## config.mk

```make
export PLATFORM = asap7
export DESIGN_NAME = envelope_follower_flat
export DESIGN_NICKNAME = d
export VERILOG_FILES = /design/src/rtl/vocoder_pkg.sv /design/src/rtl/envelope_follower_if.sv /design/src/rtl/envelope_step.sv /design/src/rtl/envelope_follower.sv /design/src/flat_wrapper.sv
export SDC_FILE = /design/constraint.sdc
export NUM_CORES = 2
export LEC_CHECK = 0
export BUFFER_PORTS_ARGS = -buffer_cell BUFx2_ASAP7_75t_R
export CELL_PAD_IN_SITES_DETAIL_PLACEMENT = 1
export CELL_PAD_IN_SITES_GLOBAL_PLACEMENT = 1
export CORE_UTILIZATION = 51
export CORNER = TC
export DETAILED_ROUTE_END_ITERATION = 10
export MAX_ROUTING_LAYER = M5
export PLACE_DENSITY = 0.81
export SLEW_MARGIN = 30
export SYNTH_ARGS = -nofsm -noshare
export SYNTH_HDL_FRONTEND = slang
export SYNTH_HIERARCHICAL = 1
export SYNTH_MINIMUM_KEEP_SIZE = 0
export SYNTH_SLANG_ARGS = --single-unit
```

## constraint.sdc

```tcl
# times in ps, capacitances in fF
create_clock -name clk_in -period 2500 [get_ports clk_in]
set_clock_uncertainty 20 [all_clocks]
set_input_delay 250 -clock clk_in [delete_from_list [all_inputs] [get_ports clk_in]]
set_output_delay 250 -clock clk_in [all_outputs]
set_load 1 [all_outputs]
```

## src/rtl/vocoder_pkg.sv

```systemverilog
// Purpose: shared constants, types and helpers for the vocoder analysis
//          path envelope follower.
// Contents: sizing constants, sample/coefficient/envelope/band types,
//           FSM state type, saturating absolute-value helper.
package vocoder_pkg;

  localparam int NUM_BANDS    = 16;
  localparam int SAMPLE_WIDTH = 24;
  localparam int COEFF_WIDTH  = 32;
  localparam int FRAC_BITS    = 20;
  localparam int BAND_WIDTH   = $clog2(NUM_BANDS);

  typedef logic signed [SAMPLE_WIDTH-1:0] sample_t;
  typedef logic signed [COEFF_WIDTH-1:0]  coeff_t;
  typedef logic        [SAMPLE_WIDTH-1:0] env_t;
  typedef logic        [BAND_WIDTH-1:0]   band_t;

  localparam coeff_t  ONE_Q20    = coeff_t'(1 << FRAC_BITS);
  localparam env_t    ENV_MAX    = env_t'((1 << (SAMPLE_WIDTH - 1)) - 1);
  localparam sample_t SAMPLE_MIN = sample_t'(1 << (SAMPLE_WIDTH - 1));

  typedef enum logic {
    ST_CLEAR = 1'b0,
    ST_RUN   = 1'b1
  } state_t;

  // |s| with the most negative code folded onto the largest positive code,
  // so the result always fits the envelope range.
  function automatic env_t abs_sat(input sample_t s);
    env_t r;
    if (s == SAMPLE_MIN) begin
      r = ENV_MAX;
    end else if (s[SAMPLE_WIDTH-1]) begin
      r = env_t'(-s);
    end else begin
      r = env_t'(s);
    end
    return r;
  endfunction

endpackage

```

## src/rtl/envelope_follower_if.sv

```systemverilog
// Purpose: sample input / envelope output bundle of the envelope follower.
// Signals: sample_in, band_in, valid_in (toward the follower),
//          ready_out, env_out, band_out, valid_out, frame_done_out (from it).
// Modports: master = producer/consumer side, slave = envelope follower.
interface envelope_follower_if;
  import vocoder_pkg::*;

  sample_t sample_in;
  band_t   band_in;
  logic    valid_in;
  logic    ready_out;
  env_t    env_out;
  band_t   band_out;
  logic    valid_out;
  logic    frame_done_out;

  modport master (
    output sample_in, band_in, valid_in,
    input  ready_out, env_out, band_out, valid_out, frame_done_out
  );

  modport slave (
    input  sample_in, band_in, valid_in,
    output ready_out, env_out, band_out, valid_out, frame_done_out
  );

endinterface

```

## src/rtl/envelope_step.sv

```systemverilog
// Purpose: one combinational update of the one-pole envelope smoother.
// Ports: r (rectified sample), e_old (current envelope), attack_coeff,
//        release_coeff (Q12.20) in; e_new (clamped updated envelope) out.
module envelope_step
  import vocoder_pkg::*;
(
  input  env_t   r,
  input  env_t   e_old,
  input  coeff_t attack_coeff,
  input  coeff_t release_coeff,
  output env_t   e_new
);

  localparam int PW = COEFF_WIDTH + SAMPLE_WIDTH + 1;
  localparam logic signed [PW-1:0] SUM_MAX = PW'(ENV_MAX);

  logic signed [SAMPLE_WIDTH:0] diff;
  coeff_t                       c;
  logic signed [PW-1:0]         prod;
  logic signed [PW-1:0]         sum;

  always_comb begin
    diff = $signed({1'b0, r}) - $signed({1'b0, e_old});
    c    = (r > e_old) ? attack_coeff : release_coeff;
    prod = PW'(c) * PW'(diff);
    // Arithmetic shift floors toward -inf, so a decaying envelope always
    // moves down by at least one LSB until it reaches the target.
    sum  = (prod >>> FRAC_BITS) + $signed({{(PW - SAMPLE_WIDTH){1'b0}}, e_old});
    if (sum[PW-1]) begin
      e_new = '0;
    end else if (sum > SUM_MAX) begin
      e_new = ENV_MAX;
    end else begin
      e_new = sum[SAMPLE_WIDTH-1:0];
    end
  end

endmodule

```

## src/rtl/envelope_follower.sv

```systemverilog
// Purpose: per-band amplitude envelope tracker for time-multiplexed
//          band-filter samples (rectify + attack/release one-pole smoother).
// Ports: clk_in, rst_in (sync, active high), attack_coeff, release_coeff,
//        clear_in (zero all envelopes), bus (envelope_follower_if.slave).
//
// state    | meaning
// ST_CLEAR | sweeping env[cnt] to zero, input not ready
// ST_RUN   | accepting samples, two-stage update pipeline active
module envelope_follower
  import vocoder_pkg::*;
(
  input  logic   clk_in,
  input  logic   rst_in,
  input  coeff_t attack_coeff,
  input  coeff_t release_coeff,
  input  logic   clear_in,
  envelope_follower_if.slave bus
);

  state_t state;
  band_t  cnt;
  env_t   env_mem [NUM_BANDS];

  logic   s1_valid;
  env_t   s1_r;
  env_t   s1_e_old;
  band_t  s1_band;

  logic   accept;
  env_t   r_abs;
  env_t   e_fwd;
  env_t   e_new;

  envelope_step u_step (
    .r             (s1_r),
    .e_old         (s1_e_old),
    .attack_coeff  (attack_coeff),
    .release_coeff (release_coeff),
    .e_new         (e_new)
  );

  always_comb begin
    accept = bus.valid_in && bus.ready_out && !clear_in;
    r_abs  = abs_sat(bus.sample_in);
    // The stage-2 result for the same band is written on this very edge,
    // so the RAM still holds the stale value; take the fresh one instead.
    if (s1_valid && (s1_band == bus.band_in)) begin
      e_fwd = e_new;
    end else begin
      e_fwd = env_mem[bus.band_in];
    end
  end

  always_ff @(posedge clk_in) begin
    if (rst_in) begin
      state              <= ST_CLEAR;
      cnt                <= '0;
      s1_valid           <= 1'b0;
      s1_r               <= '0;
      s1_e_old           <= '0;
      s1_band            <= '0;
      bus.ready_out      <= 1'b0;
      bus.valid_out      <= 1'b0;
      bus.env_out        <= '0;
      bus.band_out       <= '0;
      bus.frame_done_out <= 1'b0;
    end else begin
      bus.valid_out      <= 1'b0;
      bus.frame_done_out <= 1'b0;
      s1_valid           <= accept;
      if (accept) begin
        s1_r     <= r_abs;
        s1_e_old <= e_fwd;
        s1_band  <= bus.band_in;
      end
      case (state)
        ST_CLEAR: begin
          env_mem[cnt] <= '0;
          cnt          <= cnt + band_t'(1);
          if (cnt == band_t'(NUM_BANDS - 1)) begin
            state         <= ST_RUN;
            bus.ready_out <= 1'b1;
          end
        end
        ST_RUN: begin
          if (clear_in) begin
            // Stage-2 sample in flight is dropped here; stage 1 was already
            // refused through accept.
            state         <= ST_CLEAR;
            cnt           <= '0;
            bus.ready_out <= 1'b0;
          end else if (s1_valid) begin
            env_mem[s1_band]   <= e_new;
            bus.env_out        <= e_new;
            bus.band_out       <= s1_band;
            bus.valid_out      <= 1'b1;
            bus.frame_done_out <= (s1_band == band_t'(NUM_BANDS - 1));
          end
        end
        default: begin
          state <= ST_CLEAR;
          cnt   <= '0;
        end
      endcase
    end
  end

endmodule

```

## src/flat_wrapper.sv

```systemverilog
// flat-port wrapper written by rule: the top's interface ports become plain ports
module envelope_follower_flat import vocoder_pkg::*;
  (clk_in, rst_in, attack_coeff, release_coeff, clear_in, bus_sample_in, bus_band_in, bus_valid_in, bus_ready_out, bus_env_out, bus_band_out, bus_valid_out, bus_frame_done_out);
  envelope_follower_if bus_i ();
  input  logic clk_in;
  input  logic rst_in;
  input  coeff_t attack_coeff;
  input  coeff_t release_coeff;
  input  logic clear_in;
  input wire logic [$bits(bus_i.sample_in)-1:0] bus_sample_in;
  input wire logic [$bits(bus_i.band_in)-1:0] bus_band_in;
  input wire logic [$bits(bus_i.valid_in)-1:0] bus_valid_in;
  output wire logic [$bits(bus_i.ready_out)-1:0] bus_ready_out;
  output wire logic [$bits(bus_i.env_out)-1:0] bus_env_out;
  output wire logic [$bits(bus_i.band_out)-1:0] bus_band_out;
  output wire logic [$bits(bus_i.valid_out)-1:0] bus_valid_out;
  output wire logic [$bits(bus_i.frame_done_out)-1:0] bus_frame_done_out;
  assign bus_i.sample_in = bus_sample_in;
  assign bus_i.band_in = bus_band_in;
  assign bus_i.valid_in = bus_valid_in;
  assign bus_ready_out = bus_i.ready_out;
  assign bus_env_out = bus_i.env_out;
  assign bus_band_out = bus_i.band_out;
  assign bus_valid_out = bus_i.valid_out;
  assign bus_frame_done_out = bus_i.frame_done_out;
  envelope_follower u_core (.clk_in(clk_in), .rst_in(rst_in), .attack_coeff(attack_coeff), .release_coeff(release_coeff), .clear_in(clear_in), .bus(bus_i));
endmodule
```

==> run metrics <==
run status completed; adder-cell share of the synthesized area 0.216; FFs w/ async S/R, synth 0; CTS tree done; post-layout min period 2124 ps; Fin Setup TNS 0 ps; HPWL after DPL 15,100 um; Synth Area per Inst 0.114 sq um; core area 1540 sq um; R2R depth between 50 and 60; Clock Root Buffer BUFx8; Design Area, Final ~800 sq um; Arr. time, crit path approximately 2200 ps; WL per Instance 2.92 um; max_slew headroom 0.222; Tcrit/Tclk final 0.849; Main synth FF type DFFHQNx1; synth warn 34; Starting DRT DRC Count 1,598; post-place setup slack between 400 and 500 ps; area of the die 1710 sq um; DRT antenna net count 0; hold endpoint u_core/env_mem[2][2]$_DFFE_PP_; chip height approximately 41 um; routability congestion estimate 0.668; Nets ~7,700; min-delay worst type register to register; hold path depth 1; post-CTS sizing 0; CP dominant cell by count INVx1; first-pass GRT wire length 31,700 um; 1st-pass router iterations 5; Ports 127; Peak VDD IR between 0.6 and 0.7 mV; RR Endpoint u_core/env_mem[5][17]$_DFFE_PP_; H-tree level count 1; Clock transition at path regs 19 ps; min-delay src u_core/env_mem[2][2]$_DFFE_PP_; Clock Path Buffers 3; Port Buffer Count 126; buffers and inverters on the worst path 8; final hold vios 0; max incr delay on CP 133 ps; XOR/XNOR share of the synthesized area 0.0735; Cells after Synth around 7,000; Worst EP required 2566 ps; Starting Density 0.514; CP max FO 34; Post-Route WL 20,900 um; cts hold-fix bufs 0; routed vias/inst 7.98; register bit total from synthesis 472; measured slew at the worst slew-check pin roughly 250 ps; leakage a little over 0.8 uW; # diodes 0; reg-to-reg slack, setup between 300 and 400 ps; f_max ~470 MHz; total power 607 uW; share of layout cells above drive strength 1 0.278; register area share after synthesis 0.174; Overflow after GRT 0; Top Family by Delay on Critical Path simple AND/OR/NAND/NOR gates; Placed Area 784 sq um; Cell Area, Synth 791 sq um; simple-gate share of the synthesized area 0.236; WS Path Type register to register; largest family of logic cells by synthesized area simple AND/OR/NAND/NOR gates; vias in the first global route 55,600; CTS buffer count 25; P&R area growth vs syn 1.46%; endpoints failing setup 0; GR Util All Layers 0.191; PD cells 757 nW/um^2; final slew viol count 0; Residual DRC 0; die width slightly above 40 um; post-CTS setup buffers 0; worst setup margin 376 ps; Max Cap Viol 0; Worst Setup End Kind register; total number of vias 57,300; Sink Count between 400 and 500; unrepaired setup endpoints after global routing false; crit start category register; post-synthesis compound-gate area fraction 0.167; largest net degree at the start of global routing between 100 and 150; Worst-Skew Late Latency 100 ps; Yosys cell types between 40 and 50; Rows 145; Worst path slowest cell FAx1; worst r2r src u_core/s1_e_old[2]$_SDFFE_PP0P_
metal layers:
layer	track usage	wire, um	vias to the layer above
M1	-	-	19700
M2	0.324	6990	33700
M3	0.337	11300	3524
M4	0.0219	2150	337
M5	0.0217	530	0
M6	-	0	0
M7	-	0	-
logic make-up (layout without fill, tap and decap cells):
logic type	after synthesis	after routing
flops	472	472
simple gates	2081	2081
other cells	2	5
xor+xnor	362	362
compound gates	1128	1128
buf+inv	2034	1886
fa+ha+maj	878	878
synth_stat cells (3+ instances only):
cell type	n	area [sq um]
INVx1	1605	70.2
FAx1	765	156
AND2x2	633	55.4
NAND2x1	568	49.7
DFFHQNx1	472	138
BUFx2	319	23.3
XNOR2x2	244	39.1
OAI21x1	237	27.6
OR3x1	233	20.4
OA211x2	231	26.9
AND3x1	227	19.9
AO21x1	208	18.2
AOI21x1	164	19.1
AND4x1	147	15.0
NOR2x1	129	11.3
XOR2x2	114	18.3
MAJx2	113	14.8
OA21x2	103	10.5
OR2x2	81	7.09
BUFx3	68	5.95
OA33x2	49	7.14
AO221x1	47	6.85
BUFx4f	21	2.45
OR4x1	21	2.14
AOI221x1	20	4.08
BUFx6f	17	2.48
AO32x1	12	1.40
OR5x1	10	1.17
AND5x1	8	0.933
AO21x2	8	0.816
AOI211x1	8	1.40
NAND3x1	8	1.28
OA31x2	8	1.75
OAI22x1	8	1.17
AO31x2	7	1.63
NOR3x1	6	0.962
AO211x2	5	1.17
NAND2x2	5	0.729
AO222x2	4	0.700
AO22x1	4	0.525
XNOR2x1	4	0.700
AOI22x1	3	0.437
BUFx12f	3	0.787
area by class of cell:
class                      instances  area [sq um]
clock buffer                      36          10.4
tie                                5         0.219
timing repair buffer             235          24.3
multi-input combinational       4449           548
tap                              363          10.6
inverter                        1606          70.3
clock inverter                     9          1.05
sequential                       472           138
fill                           11100           737
metrics by stage:
stage                     std cells   util  hold WS, ps
after floorplan                6960      -         30.2
after global placement         7100  0.509         31.1
after detailed placement       7108  0.510         31.7
after CTS                      7153  0.517         31.6
after global routing           7175  0.521         32.3
final                          7175  0.521         31.3
state kept, by name, summed over array words and instances, names as in the netlist:
| name | flops |
|---|---|
| u_core/s1_r | 23 |
| u_core/bus.ready_out | 1 |
| u_core/s1_valid | 1 |
| u_core/cnt | 4 |
| u_core/bus.env_out | 24 |
| u_core/bus.band_out | 4 |
| u_core/bus.valid_out | 1 |
| u_core/s1_band | 4 |
| u_core/state | 1 |
| u_core/env_mem | 384 |
| u_core/s1_e_old | 24 |
| u_core/bus.frame_done_out | 1 |
where the power goes:
group	total (uW)	internal [uW]	leakage, uW	switching [uW]
combinational	163	63.9	0.700	98.6
clock	172	90.1	0.0173	82.2
sequential	271	255	0.104	16.7
worst reg2reg max path: cells and delay by family (launching register included):
kind | cells | stage delay (ps)
adder cells (fa/ha/maj) | 10 | 507
flip-flops | 1 | 51
buffers and inverters | 8 | 218
AO/OA/AOI/OAI | 14 | 490
AND/OR/NAND/NOR | 14 | 588
XOR/XNOR | 5 | 240
layout by cell type, fill, tap and decap left out, types with 103 or more instances in the layout:
cell and count:
INVx1 1604, FAx1 765, AND2x2 633, NAND2x1 568, DFFHQNx1 472, XNOR2x2 244, OAI21x1 237, OR3x1 233
OA211x2 231, AND3x1 227, AO21x1 208, AOI21x1 164, AND4x1 147, NOR2x1 129, BUFx2 126, XOR2x2 114
MAJx2 113, OA21x2 103
worst max path at each step:
stage | from | cells past startpoint | endpoint | slack (ps)
floorplan | u_core/s1_r[1]$_SDFFE_PP0P_ | 55 | u_core/env_mem[3][10]$_DFFE_PP_ | 674
global placement | u_core/s1_e_old[2]$_SDFFE_PP0P_ | 50 | u_core/env_mem[5][17]$_DFFE_PP_ | 447
detailed placement | u_core/s1_e_old[2]$_SDFFE_PP0P_ | 50 | u_core/env_mem[5][17]$_DFFE_PP_ | 400
CTS | u_core/s1_e_old[2]$_SDFFE_PP0P_ | 50 | u_core/env_mem[9][19]$_DFFE_PP_ | 387
global route | u_core/s1_e_old[2]$_SDFFE_PP0P_ | 50 | u_core/env_mem[9][17]$_DFFE_PP_ | 300
finish | u_core/s1_e_old[2]$_SDFFE_PP0P_ | 51 | u_core/env_mem[5][17]$_DFFE_PP_ | 376
Note: power is estimated with default switching activity, not from simulation.
